File: config.mk
export PLATFORM = asap7
export DESIGN_NAME = seq_alu
export DESIGN_NICKNAME = d
export VERILOG_FILES = /design/src/rtl/seq_alu.sv
export SDC_FILE = /design/constraint.sdc
export NUM_CORES = 1
export LEC_CHECK = 0
export BUFFER_PORTS_ARGS = -buffer_cell BUFx2_ASAP7_75t_R
export CAP_MARGIN = 20
export CORE_UTILIZATION = 62
export CORNER = WC
export CTS_CLUSTER_SIZE = 14
export DETAILED_ROUTE_END_ITERATION = 12
export PLACE_DENSITY = 0.89
export SKIP_LAST_GASP = 1
export SYNTH_ARGS = -nofsm -noshare
export SYNTH_HDL_FRONTEND = slang
export SYNTH_SLANG_ARGS = --single-unit
File: constraint.sdc
# times in ps, capacitances in fF
create_clock -name CLK -period 810 [get_ports CLK]
set_input_delay 162 -clock CLK [delete_from_list [all_inputs] [get_ports CLK]]
set_output_delay 162 -clock CLK [all_outputs]
set_load 5 [all_outputs]
File: src/rtl/seq_alu.sv
// seq_alu: multi-cycle ALU with strobe-gated FSM (IDLE/EXEC/MUL/DONE).
// Define SEQ_ALU_MUL_EN to include the shift-add multiplier; otherwise OP=1001 is illegal.
module seq_alu #(
  parameter int WIDTH    = 16,
  parameter int NUM_REGS = 4
) (
  input  logic                          CLK,
  input  logic                          ARST_L,
  input  logic                          SLOW_CLOCK_STRB,
  input  logic                          START,
  input  logic [3:0]                    OP,
  input  logic [$clog2(NUM_REGS)-1:0]   SEL_A,
  input  logic [$clog2(NUM_REGS)-1:0]   SEL_B,
  input  logic [NUM_REGS*WIDTH-1:0]     REGS_IN,
  output logic [WIDTH-1:0]              OUT,
  output logic                          BUSY,
  output logic                          DONE,
  output logic [3:0]                    CONDITION_REG
);

  localparam int SELW = $clog2(NUM_REGS);

  localparam logic [1:0] ST_IDLE = 2'd0;
  localparam logic [1:0] ST_EXEC = 2'd1;
  localparam logic [1:0] ST_DONE = 2'd3;

  localparam logic [3:0] OP_ADD = 4'b0100;
  localparam logic [3:0] OP_SUB = 4'b0101;
  localparam logic [3:0] OP_LSL = 4'b0110;
  localparam logic [3:0] OP_LSR = 4'b0111;
  localparam logic [3:0] OP_ASR = 4'b1000;
  localparam logic [3:0] OP_AND = 4'b1010;
  localparam logic [3:0] OP_OR  = 4'b1011;
  localparam logic [3:0] OP_XOR = 4'b1100;

  localparam logic [WIDTH-1:0] WIDTH_VAL = WIDTH'(WIDTH);

`ifdef SEQ_ALU_MUL_EN
  localparam logic [1:0] ST_MUL = 2'd2;
  localparam logic [3:0] OP_MUL = 4'b1001;
  localparam int         CW     = $clog2(WIDTH) + 1;
`endif

  logic [1:0]        state_reg;
  logic [1:0]        state_next;
  logic [WIDTH-1:0]  a_reg;
  logic [WIDTH-1:0]  b_reg;
  logic [3:0]        op_reg;
  logic [WIDTH-1:0]  out_reg;
  logic [3:0]        flags_reg;

  logic [WIDTH-1:0]  regs_arr [NUM_REGS];
  logic [WIDTH-1:0]  a_sel;
  logic [WIDTH-1:0]  b_sel;

  logic [WIDTH-1:0]    alu_out;
  logic                alu_c;
  logic                alu_v;
  logic [3:0]          alu_flags;
  logic [WIDTH:0]      sum_wide;
  logic [WIDTH:0]      diff_wide;
  logic [2*WIDTH-1:0]  shl_wide;
  logic                shamt_big;

  genvar gi;
  generate
    for (gi = 0; gi < NUM_REGS; gi++) begin : g_regs
      assign regs_arr[gi] = REGS_IN[gi*WIDTH +: WIDTH];
    end
  endgenerate

  assign a_sel = regs_arr[SEL_A];
  assign b_sel = regs_arr[SEL_B];

`ifdef SEQ_ALU_MUL_EN
  logic [2*WIDTH-1:0] mcand_reg;
  logic [WIDTH-1:0]   mplier_reg;
  logic [2*WIDTH-1:0] acc_reg;
  logic [CW-1:0]      cnt_reg;
  logic [2*WIDTH-1:0] mul_addend;
  logic [2*WIDTH-1:0] mul_prod;
  logic               mul_last;
  logic [3:0]         mul_flags;

  assign mul_addend = mplier_reg[0] ? mcand_reg : '0;
  assign mul_prod   = acc_reg + mul_addend;
  assign mul_last   = (cnt_reg == CW'(WIDTH - 1));
  // V: anything at or above bit WIDTH-1 means the product exceeds the positive signed range
  assign mul_flags  = {mul_prod[WIDTH-1],
                       (mul_prod[WIDTH-1:0] == '0),
                       |mul_prod[2*WIDTH-1:WIDTH],
                       |mul_prod[2*WIDTH-1:WIDTH-1]};
`endif

  // Single-cycle datapath; evaluated from the latched operands while in EXEC
  always_comb begin
    alu_out   = '0;
    alu_c     = 1'b0;
    alu_v     = 1'b0;
    sum_wide  = {1'b0, a_reg} + {1'b0, b_reg};
    diff_wide = {1'b0, a_reg} - {1'b0, b_reg};
    shl_wide  = {{WIDTH{1'b0}}, a_reg} << b_reg;
    shamt_big = (b_reg >= WIDTH_VAL);
    case (op_reg)
      OP_ADD: begin
        alu_out = sum_wide[WIDTH-1:0];
        alu_c   = sum_wide[WIDTH];
        alu_v   = (a_reg[WIDTH-1] == b_reg[WIDTH-1]) && (alu_out[WIDTH-1] != a_reg[WIDTH-1]);
      end
      OP_SUB: begin
        alu_out = diff_wide[WIDTH-1:0];
        alu_c   = diff_wide[WIDTH];
        alu_v   = (a_reg[WIDTH-1] != b_reg[WIDTH-1]) && (alu_out[WIDTH-1] != a_reg[WIDTH-1]);
      end
      OP_LSL: begin
        alu_out = shamt_big ? '0 : shl_wide[WIDTH-1:0];
        alu_c   = shamt_big ? |a_reg : |shl_wide[2*WIDTH-1:WIDTH];
      end
      OP_LSR: alu_out = shamt_big ? '0 : (a_reg >> b_reg);
      OP_ASR: alu_out = shamt_big ? {WIDTH{a_reg[WIDTH-1]}} : WIDTH'($signed(a_reg) >>> b_reg);
      OP_AND: alu_out = a_reg & b_reg;
      OP_OR:  alu_out = a_reg | b_reg;
      OP_XOR: alu_out = a_reg ^ b_reg;
      default: begin
        alu_out = '0;
      end
    endcase
    // Illegal opcodes leave out/c/v at zero, which yields NZCV=0100 here
    alu_flags = {alu_out[WIDTH-1], (alu_out == '0), alu_c, alu_v};
  end

  always_comb begin
    state_next = state_reg;
    case (state_reg)
      ST_IDLE: begin
        if (START) begin
`ifdef SEQ_ALU_MUL_EN
          state_next = (OP == OP_MUL) ? ST_MUL : ST_EXEC;
`else
          state_next = ST_EXEC;
`endif
        end
      end
      ST_EXEC: state_next = ST_DONE;
`ifdef SEQ_ALU_MUL_EN
      ST_MUL:  state_next = mul_last ? ST_DONE : ST_MUL;
`endif
      ST_DONE: state_next = ST_IDLE;
      default: state_next = ST_IDLE;
    endcase
  end

  always_ff @(posedge CLK) begin
    if (!ARST_L) begin
      state_reg <= ST_IDLE;
      a_reg     <= '0;
      b_reg     <= '0;
      op_reg    <= '0;
      out_reg   <= '0;
      flags_reg <= '0;
`ifdef SEQ_ALU_MUL_EN
      mcand_reg  <= '0;
      mplier_reg <= '0;
      acc_reg    <= '0;
      cnt_reg    <= '0;
`endif
    end else if (SLOW_CLOCK_STRB) begin
      state_reg <= state_next;
      case (state_reg)
        ST_IDLE: begin
          if (START) begin
            a_reg  <= a_sel;
            b_reg  <= b_sel;
            op_reg <= OP;
`ifdef SEQ_ALU_MUL_EN
            mcand_reg  <= {{WIDTH{1'b0}}, a_sel};
            mplier_reg <= b_sel;
            acc_reg    <= '0;
            cnt_reg    <= '0;
`endif
          end
        end
        ST_EXEC: begin
          out_reg   <= alu_out;
          flags_reg <= alu_flags;
        end
`ifdef SEQ_ALU_MUL_EN
        ST_MUL: begin
          acc_reg    <= mul_prod;
          mcand_reg  <= mcand_reg << 1;
          mplier_reg <= mplier_reg >> 1;
          cnt_reg    <= cnt_reg + 1'b1;
          if (mul_last) begin
            out_reg   <= mul_prod[WIDTH-1:0];
            flags_reg <= mul_flags;
          end
        end
`endif
        default: begin
        end
      endcase
    end
  end

  assign OUT           = out_reg;
  assign CONDITION_REG = flags_reg;
  assign BUSY          = (state_reg != ST_IDLE);
  assign DONE          = (state_reg == ST_DONE);

endmodule
# Word-level counts from Yosys, hierarchy flattened
# Cells that the tools add are included.
[totals]
reg_bits = 58
inputBits = 76
word_cells = 59
[classes]
n_addsub = 2
order_cmp = 3
n_eq_ne = 15
n_shift = 3
mux = 15
n_bitwise = 5
reduce_logical = 10
[op_table]
columns = ["op", "n"]
rows = [
  ["$pmux W16 S8", 1],
  ["$mux W16", 7],
  ["$bmux W16 S2", 2],
  ["$reduce_or A16 Y1", 2],
  ["$shl A16 B16 Y32", 1],
  ["$add A16 B16 Y17", 1],
  ["$sub A16 B16 Y17", 1],
  ["$and A16 B16 Y16", 1],
  ["$eq A4 B3 Y1 const B", 4],
  ["$eq A4 B4 Y1 const B", 4],
  ["$ge A16 B5 Y1 const B", 1],
  ["$logic_not A16 Y1", 1],
  ["$or A16 B16 Y16", 1],
  ["$shr A16 B16 Y16", 1],
  ["$sshr A16 B16 Y16", 1],
  ["$xor A16 B16 Y16", 1],
  ["$ge A3 B3 Y1 const B", 2],
  ["$not A2 Y3", 2],
  ["$pmux W2 S2", 1],
  ["$reduce_and A2 Y1", 2],
  ["$ne A1 B1 Y1", 3],
  ["$pmux W1 S3", 1],
  ["$reduce_and A3 Y1", 1],
  ["$eq A2 B1 Y1 const B", 1],
  ["9 further kinds", 10],
]

# Logic depth before layout (Yosys ltp)
# Gate-level depths: netlist (run 1).
[depth]
word_depth = 4
depth_mapped = 15
ltp_nobuf = 13

# Least setup slack after synthesis (run 1)
# No wires, ideal clock.
[synth_timing]
path_kind = "reg2reg"
from = "register b_reg[1]"
to = "register flags_reg[2], in the netlist CONDITION_REG[2]"
setup_time_ps = 30.0
arrival_ps = 730.4
t_required_ps = 780.0
slack_ps = 49.6
stages_incl_launch_ff = 15
n_path_buf = 2
period_less_slack_ps = 760.4
cell_sequence = "DFFHQNx1 > BUFx3 > BUFx3 > OA211x2 > AOI211x1 > FAx1 > AO21x1 > AO22x1 > XNOR2x2 > OA211x2 > OA211x2 > AND5x1 > AND5x1 > AND5x1 > AO33x2"
[synth_between]
elab_chain_len = 4
[synth_lines]
columns = ["element", "line_no", "rtl"]
rows = [
  ["from (decl)", "47", "logic [WIDTH-1:0] b_reg;"],
  ["from (signal assigned)", "173", "b_reg <= b_sel;"],
  ["$ge A16 B5 Y1 (tied with other cells)", "103", "shamt_big = (b_reg >= WIDTH_VAL);"],
  ["$mux W16 (on tied branches)", "120, 116, 119", ""],
  ["$pmux W16 S8 *", "104", "case (op_reg)"],
  ["$logic_not A16 Y1 *", "129", "alu_flags = {alu_out[WIDTH-1], (alu_out == '0), alu_c, alu_v};"],
  ["to (signal assigned)", "185", "flags_reg <= alu_flags;"],
  ["to (decl)", "50", "logic [3:0] flags_reg;"],
]
# Mark *: on every way between the ends. The rest lies on a longest branch, timed or not.
# A chain may end at the register's enable or synchronous reset.

# Final worst setup path (run 1)
[layout_timing]
from = "register b_reg[0]"
to = "register flags_reg[2], in the netlist CONDITION_REG[2]"
# Same word-level chain as after synthesis.

==> results of run 1 <==
[cell families (layout without fill, tap and decap cells)]
| logic type | count (synthesis) | count (layout) |
|---|---|---|
| AOI/OAI and AO/OA | 449 | 449 |
| adders and majority gates | 20 | 20 |
| buffers and inverters | 283 | 278 |
| and+or+nand+nor | 398 | 398 |
| xor gates and xnor gates | 38 | 38 |
| DFF | 57 | 57 |
[worst paths after layout]
| check | endpoint |
|---|---|
| max | CONDITION_REG[2] |
| min | OUT[9] |
| max reg2reg | CONDITION_REG[2] |
| min reg2reg | OUT[9] |
[power by group through the flow]
stage | Sequential, W | Clock (W) | Combinational (W)
floorplan | 0.0000771 | 0 | 0.000158
global placement | 0.0000802 | 0 | 0.000170
detailed placement | 0.0000803 | 0 | 0.000172
CTS | 0.0000779 | 0.0000626 | 0.000172
global route | 0.0000783 | 0.0000650 | 0.000180
finish | 0.0000781 | 0.0000623 | 0.000176
[area by class of cell]
cell class | count | area, µm² | share of cell area, %
tap | 108 | 3.15 | 2.28
timing repair buffer | 147 | 10.8 | 7.83
multi-input combinational | 905 | 100 | 72.6
clock buffer | 12 | 1.87 | 1.35
inverter | 116 | 5.09 | 3.68
clock inverter | 3 | 0.219 | 0.158
sequential | 57 | 16.7 | 12.1
[placed cells by master, fill, tap and decap left out, drive strengths merged, types with 28 or more instances in the layout]
master  count
AND2       68
AND3       32
AO21       67
BUF       159
DFFHQN     57
INV       119
NAND2     137
OA21       75
OA211     162
OR2        32
OR3        46
XNOR2      28
[layer usage]
layer	part of all wire, %	up-vias	wire length (µm)
M2	30	6256	1050
M6	0.26	0	9
M4	19	191	648
M3	46	1337	1610
M7	0	-	0
M1	-	4434	-
M5	4.9	10	170
[metrics by stage]
step | instance area (µm²) | power (W)
finish | 138 | 0.000316
global route | 138 | 0.000324
CTS | 138 | 0.000313
detailed placement | 136 | 0.000252
global placement | 136 | 0.000250
floorplan | 135 | 0.000235
==> results by group, run 1 <==
GRT
  • Vias in the first global route: approximately 11000
  • GR Util M2: between 30% and 40%
  • GR Util M3: approximately 28%
  • M4 Use GR: under 10%
  • Total track usage: between 10% and 20%
  • Busiest grt layer: M2
  • Largest net degree at the start of global routing: 60
  • First-pass GRT wire length: between 5 and 6 mm
  • GR Overflow Total: 0

Route
  • Residual DRC: 0
  • Initial drt markers: roughly 480
  • Vias/cell: 9.07
  • WL per Instance: roughly 2.6 µm
  • Final WL: about 3.5 mm
  • Via count: between 10000 and 15000
  • Drt pass-1 iters: 4
  • Routed Antenna Nets: 0

Outcome
  • Outcome: finished clean

Critical path
  • Worst Path Max Fanout: 38
  • Crit. End Element: flip-flop
  • Launching point of the worst reg2reg path: b_reg[0]
  • Crit-path leading delay family: compound AO/OA/AOI/OAI gates
  • Critical-path cell list: BUFx2 -> NAND2x1 -> OA211x2 -> OA211x2 -> OA21x2 -> OR4x1 -> AOI211x1 -> OA211x2 -> AND5x1 -> AND5x1 -> AO33x2
  • Slowest stage delay, CP: ~120 ps
  • WP data arrival: between 800 and 900 ps
  • CP Depth: 11
  • Slowest-stage cell, CP: BUFx2
  • R2r setup slk: between 50 and 60 ps
  • Most Frequent Cell on Critical Path: OA211x2
  • WP buf/inv: 1
  • WP data required: roughly 880 ps
  • CP Launch Point: b_reg[0]
  • Kind of critical path: flip-flop to flip-flop
  • Worst setup SP type: flip-flop
  • Worst R2R Path Depth: 11

Floorplan
  • Die height: 16.8 µm
  • Initial Util: a little over three fifths
  • Total Die Area: about 280 µm²
  • Core Footprint: around 210 µm²
  • Die Wd: around 17 µm
  • I/O Pins: 98
  • Rows: 54

Timing
  • Final setup viols: 0
  • Setup TNS: 0 ps
  • Final Max Slew Viols: 0
  • Skew final: approximately 8.6 ps
  • Rel. slew slack: between 10% and 20%
  • RSZ-0062 raised after global routing: false
  • Maximum clock rate: 1.32 GHz
  • Minimum clock period: roughly 760 ps
  • Hold Slack: between 80 and 90 ps
  • Final hold violations: 0
  • Worst-margin pin slew: 264 ps
  • Final worst slack: slightly above 50 ps
  • Final period util: about 94%

Clocking
  • CTS resizes: 0
  • Clk root buf: BUFx4
  • TritonCTS clock tree: done
  • Clock sink total: 57
  • CTS buffer count: 9
  • Hold buffer count at CTS: 0
  • Htree depth: 3
  • Clock Latency Late Sink: 95 ps
  • Deepest clock path buffer count: 2
  • Postcts setup bufs: 0
  • Worst-path clk slew: approximately 30 ps

Yosys
  • Post-synth top cells: OA211x2 (162), NAND2x1 (137), BUFx2 (133)
  • YS warnings: 1
  • Top cell type by total area after synthesis: OA211x2
  • Synth unique cells: 47
  • Post-Syn Area: 135 µm²
  • Xor and xnor area share after synthesis: under 10%
  • Syn nets: 1323
  • Async SR Flop Fraction: 0%
  • Synthesized flop and latch total: 57
  • Compound-Gate Fraction of Synth Area: slightly above 40%
  • Top FF cell, synth: DFFHQNx1
  • Post-Syn Instances: between 1000 and 1500
  • Seq/Total Area, Yosys: about 12%
  • Largest cells by area after synthesis: OA211x2 (14%), DFFHQNx1 (12%), NAND2x1 (8.9%)
  • Synthesized-area fraction occupied by and/or/nand/nor cells: between 20% and 30%
  • Adder-cell share of the synthesized area: 2.05%
  • Area share of the largest cell type after synthesis: 14.0%
  • Largest family of logic cells by synthesized area: compound AO/OA/AOI/OAI gates
  • Avg Cell Area, Syn: between 0.1 and 0.15 µm²
  • Most frequent cell after synthesis: OA211x2

Pwr
  • Seq pwr share: around a quarter
  • VDD IR max: 1.58 mV
  • Sw frac: approximately two fifths
  • Pwr per Cell Area: ~2300 nW/µm²
  • Clk pwr share: 19.7%
  • Comb pwr share: between 50% and 60%
  • Sw power: about 0.00012 W
  • Cell Int Power: approximately 0.00019 W
  • P_leak: roughly 1700 nW

Placement
  • Place WS: roughly 63 ps
  • GP Congestion: just under 0.7
  • Final HPWL from detailed placement: between 2 and 3 mm
  • Placed cell count: about 1300
  • IO buf count: a little under 100

Finish
  • Area grow syn2layout: 2.07%
  • Share of layout cells above drive strength 1: between 40 and 50%
  • Fillers: 1041
  • Layout net count: 1314
  • Util after Layout: 64.3%
  • Non-filler cells in the finished layout: 1348
  • # diodes: 0

Worst hold path
  • Worst min-delay path class: flip-flop to flip-flop
  • Worst hold stages: 1
  • Hold Path Origin: OUT[9]

Job
  • Max Cap Violations: 0
No activity file was read; power rests on OpenSTA's default activity.
==> inputs of run 2 (changes only) <==
--- a/config.mk
+++ b/config.mk
@@ -9,8 +9,8 @@
 export CAP_MARGIN = 20
 export CORE_UTILIZATION = 62
 export CORNER = WC
-export CTS_CLUSTER_SIZE = 14
 export DETAILED_ROUTE_END_ITERATION = 12
+export GPL_TIMING_DRIVEN = 0
 export PLACE_DENSITY = 0.89
 export SKIP_LAST_GASP = 1
 export SYNTH_ARGS = -nofsm -noshare
==> results by group, run 2 (synthesized netlist as in run 1, its figures left out) <==
Outcome
  • Outcome: finished clean

Clocking
  • Deepest clock path buffer count: 2
  • Clk root buf: BUFx4
  • Clock Latency Late Sink: roughly 96 ps
  • CTS buffer count: 9
  • Hold buffer count at CTS: 0
  • Clock sink total: 57
  • TritonCTS clock tree: done
  • Worst-path clk slew: 36 ps
  • Htree depth: 3

Floorplan
  • Die Wd: roughly 17 µm
  • Total Die Area: ~280 µm²
  • Die height: approximately 17 µm
  • Rows: between 50 and 60
  • Core Footprint: 215 µm²
  • I/O Pins: between 90 and 100
  • Initial Util: 62.9%

Finish
  • Layout net count: 1435
  • Design area: roughly 150 µm²
  • Share of layout cells above drive strength 1: a little over half
  • Non-filler cells in the finished layout: 1470
  • Most common cell after layout, fill and taps aside: BUFx2
  • # diodes: 0
  • Area grow syn2layout: 9.61%
  • Most frequent cells in the layout: BUFx2 (235), OA211x2 (162), NAND2x1 (137), INVx1 (114), OA21x2 (75)

GRT
  • Vias in the first global route: between 10000 and 15000
  • GR Overflow Total: 0
  • Largest net degree at the start of global routing: 13
  • Total track usage: ~16%
  • First-pass GRT wire length: between 5 and 6 mm

Critical path
  • Kind of critical path: flip-flop to flip-flop
  • WP data arrival: ~870 ps
  • WP data required: slightly below 900 ps
  • Worst Path Max Fanout: 9
  • Critical-path cell list: BUFx3 -> INVx2 -> OA222x2 -> AOI211x1 -> FAx1 -> AO21x1 -> AO22x1 -> XNOR2x2 -> OA211x2 -> OA211x2 -> AND5x1 -> AND5x1 -> AND5x1 -> AO33x2
  • Most Frequent Cell on Critical Path: AND5x1
  • Worst setup SP type: flip-flop
  • Crit. End Element: flip-flop
  • Slowest-stage cell, CP: DFFHQNx1
  • Crit-path leading delay family: compound AO/OA/AOI/OAI gates
  • WP buf/inv: 2
  • Slowest stage delay, CP: approximately 81 ps

Route
  • Routed Antenna Nets: 0
  • Routed length on M3: 1.85 mm
  • Initial drt markers: roughly 540
  • Vias/cell: 8.88
  • M4 WL: between 700 and 800 µm
  • DR top layer: M7
  • WL per Instance: between 2 and 3 µm
  • Wl on M2: around 1.1 mm
  • Drt pass-1 iters: 4
  • Residual DRC: 0
  • Final WL: a little under 4 mm
  • Via count: roughly 13000

Timing
  • Setup TNS: 0 ps
  • Skew final: around 6.8 ps
  • Rel. slew slack: ~50%
  • Worst-margin pin slew: approximately 160 ps
  • Final setup viols: 0
  • Hold Slack: roughly 85 ps
  • Maximum clock rate: roughly 1.3 GHz
  • RSZ-0062 raised after global routing: false
  • Final Max Slew Viols: 0
  • Final hold violations: 0
  • Minimum clock period: about 800 ps
  • Final period util: 98.5%

Placement
  • IO buf count: just under 100
  • Placed cell count: between 1000 and 1500
  • GP Congestion: between 0.6 and 0.7
  • Final HPWL from detailed placement: 3.15 mm
  • Placement-stage cell area: approximately 150 µm²

Pwr
  • Pwr per Cell Area: roughly 2300 nW/µm²
  • VDD IR max: between 1.5 and 2 mV
  • P_leak: between 1500 and 2000 nW

Worst hold path
  • Worst min-delay path class: flip-flop to flip-flop

Job
  • Max Cap Violations: 0
run 2: changes by cell type in the layout (fill, tap and decap cells not counted), moves of 2 or more:
cell	previous run	this run
BUFx6f	0	7
BUFx2	143	235
DFFHQNx1	54	57
DFFHQNx2	2	0
BUFx4f	0	7
BUFx3	4	17
run 2: worst reg2reg max path, delay by kind of cell (launching register included):
| family | cells | stage delay, ps |
|---|---|---|
| AOI/OAI and AO/OA | 7 | 333 |
| and+or+nand+nor | 3 | 180 |
| buffers and inverters | 2 | 79 |
| DFF | 1 | 81 |
| adders and majority gates | 1 | 58 |
| xor gates and xnor gates | 1 | 44 |
run 2: path summary, 6_finish.rpt:
| check | start | endpoint | slack [ps] | cells past startpoint |
|---|---|---|---|---|
| setup / recovery | a_reg[0] | CONDITION_REG[2] | 12 | 14 |
| hold / removal | OUT[0] | OUT[0] | 85 | 1 |
| setup reg to reg | a_reg[0] | CONDITION_REG[2] | 12 | 14 |
| hold reg to reg | OUT[0] | OUT[0] | 85 | 1 |
run 2: repair_timing:
item | CTS | global route
gates resized for setup | 1 | 1
setup buffers | 1 | 4
pin swaps | 1 | 2
setup endpoints to repair | 1 | 1
run 2: metal layers:
metal	GRT usage (%)	vias to the layer above
M1	-	4677
M7	0.343	-
M3	32.8	1501
M4	7.98	272
M5	7.14	23
M6	0.0668	4
M2	32.4	6570
run 2: area by class of cell:
type,count,area [µm²]
tap,108,3.15
timing repair buffer,102,7.44
fill,1073,66.6
buffer,166,13.2
inverter,116,5.10
sequential,57,16.6
clock buffer,11,1.79
clock inverter,5,0.685
multi-input combinational,905,100
run 2: power by group:
part           internal (W)  total [W]  switching, W
sequential        0.0000716  0.0000752    0.00000344
clock             0.0000379  0.0000686     0.0000307
combinational     0.0000910   0.000194      0.000101
total              0.000201   0.000337      0.000135
run 2: per-stage QoR:
stage	util, %	setup WS, ps	total power (W)
6_report	69.0	12.0	0.000337
3_5_place_dp	67.7	-16.6	0.000266
4_1_cts	68.9	11.4	0.000332
5_1_grt	69.0	6.14	0.000344
3_3_place_gp	67.7	-15.7	0.000264
2_1_floorplan	-	49.6	0.000235
==> inputs of run 3 (changes only) <==
--- a/config.mk
+++ b/config.mk
@@ -7,11 +7,10 @@
 export LEC_CHECK = 0
 export BUFFER_PORTS_ARGS = -buffer_cell BUFx2_ASAP7_75t_R
 export CAP_MARGIN = 20
-export CORE_UTILIZATION = 62
+export CORE_UTILIZATION = 40
 export CORNER = WC
 export DETAILED_ROUTE_END_ITERATION = 12
 export GPL_TIMING_DRIVEN = 0
-export PLACE_DENSITY = 0.89
 export SKIP_LAST_GASP = 1
 export SYNTH_ARGS = -nofsm -noshare
 export SYNTH_HDL_FRONTEND = slang
==> results by group, run 3 (synthesized netlist as in run 1, its figures left out) <==
Placement
  • GP Congestion: 0.663
  • Placement-stage cell area: ~150 µm²
  • Final HPWL from detailed placement: around 3.5 mm
  • Placed cell count: 1476
  • IO buf count: 97

Finish
  • Register area: around 17 µm²
  • Non-filler cells in the finished layout: 1494
  • Most frequent cells in the layout: BUFx2 (233), OA211x2 (162), NAND2x1 (137), INVx1 (114), OA21x2 (75)
  • Most common cell after layout, fill and taps aside: BUFx2
  • Fillers: 1804
  • Area grow syn2layout: 9.74%
  • # diodes: 0
  • Util after Layout: ~45%
  • Design area: 148 µm²
  • Multi-input logic area: 100 µm²
  • Share of layout cells above drive strength 1: 52.7%
  • Layout net count: approximately 1400

Route
  • Drt pass-1 iters: 4
  • Residual DRC: 0
  • Final WL: 4.38 mm
  • Routed Antenna Nets: 0
  • Vias/cell: 8.50
  • Via count: between 10000 and 15000
  • WL per Instance: just under 3 µm
  • Initial drt markers: ~270

Critical path
  • R2r setup slk: about 16 ps
  • WP data arrival: between 800 and 900 ps
  • Slowest-stage cell, CP: DFFHQNx1
  • Launching point of the worst reg2reg path: a_reg[0]
  • CP Launch Point: a_reg[0]
  • Critical path destination: CONDITION_REG[2]
  • Crit. End Element: flip-flop
  • Worst R2R Path Depth: 14
  • Critical-path cell list: BUFx3 -> INVx2 -> OA222x2 -> AOI211x1 -> FAx1 -> AO21x1 -> AO22x1 -> XNOR2x2 -> OA211x2 -> OA211x2 -> AND5x1 -> AND5x1 -> AND5x1 -> AO33x2
  • CP Depth: 14
  • WP buf/inv: 2
  • Slowest stage delay, CP: approximately 78 ps
  • Most Frequent Cell on Critical Path: AND5x1
  • Crit-path leading delay family: compound AO/OA/AOI/OAI gates
  • RR Endpoint: CONDITION_REG[2]
  • WP data required: between 800 and 900 ps
  • Kind of critical path: flip-flop to flip-flop
  • Worst Path Max Fanout: 9
  • Worst setup SP type: flip-flop

Pwr
  • VDD IR max: between 0.7 and 0.8 mV
  • Total Power: 0.000332 W
  • P_leak: between 1500 and 2000 nW
  • Pwr per Cell Area: approximately 2200 nW/µm²

Timing
  • Final hold violations: 0
  • Rel. slew slack: between 40% and 50%
  • Final period util: between 90% and 100%
  • Maximum clock rate: approximately 1.3 GHz
  • Final setup viols: 0
  • RSZ-0062 raised after global routing: false
  • Minimum clock period: just under 800 ps
  • Skew final: about 8.5 ps
  • Setup TNS: 0 ps
  • Final Max Slew Viols: 0
  • Worst-margin pin slew: 171 ps

Floorplan
  • I/O Pins: 98
  • Rows: 67
  • Core Footprint: approximately 330 µm²
  • Die Wd: ~20 µm
  • Total Die Area: around 420 µm²
  • Die height: slightly above 20 µm
  • Initial Util: around two fifths

GRT
  • Vias in the first global route: 10900
  • Largest net degree at the start of global routing: 12
  • First-pass GRT wire length: about 6.3 mm
  • Total track usage: 12.4%
  • GR Overflow Total: 0

Clocking
  • TritonCTS clock tree: done
  • Clock sink total: 57
  • Htree depth: 3
  • Deepest clock path buffer count: 2
  • Clk root buf: BUFx4
  • Clock Latency Late Sink: approximately 94 ps
  • Worst-path clk slew: about 35 ps
  • CTS buffer count: 9

Outcome
  • Outcome: finished clean

Job
  • Max Cap Violations: 0

Worst hold path
  • Worst min-delay path class: flip-flop to flip-flop
run 3: how the worst min path moves through the flow:
stage	startpoint	endpoint	slack [ps]	cells after the start
floorplan	OUT[7]	OUT[7]	82	1
global placement	OUT[0]	OUT[0]	85	1
detailed placement	OUT[7]	OUT[7]	86	1
CTS	OUT[0]	OUT[0]	86	1
global route	OUT[0]	OUT[0]	88	1
finish	OUT[0]	OUT[0]	86	1
run 3: where the power goes:
part | internal, W | switching (W)
Sequential | 0.0000716 | 0.00000353
Combinational | 0.0000909 | 0.000102
Clock | 0.0000332 | 0.0000292
run 3: final cells by class:
cell class,instances,share of cell area [%]
plain buffers,166,8.92
multi-input cells,905,67.5
flip-flops and latches,57,11.2
clock buffers,12,1.13
repair buffers,100,4.91
clock inverters,4,0.245
inverters,116,3.44
well taps,134,2.63
run 3: what timing repair did:
item | in CTS | in global routing
endpoints found under the setup margin | 1 | 1
gates cloned | 0 | 0
setup buffers | 2 | 1
pin swaps | 1 | 2
gates resized for setup | 1 | 1
hold buffers | 0 | 0
run 3: through the flow:
| stage | worst slack [ps] | hold slack (ps) |
|---|---|---|
| finish | 16.1 | 85.7 |
| global placement | -31.1 | 85.5 |
| CTS | 5.94 | 86.5 |
| floorplan | 49.6 | 82.5 |
| detailed placement | -30.0 | 85.7 |
| global route | 1.38 | 88.2 |
run 3: layer usage:
metal  wire (µm)  global-route usage, %  part of all wire (%)
M7             0                      0                     0
M2          1570                   27.9                    36
M3          2110                   25.6                    48
M6             2                      0                 0.046
M5           126                   2.70                   2.9
M4           575                   3.97                    13
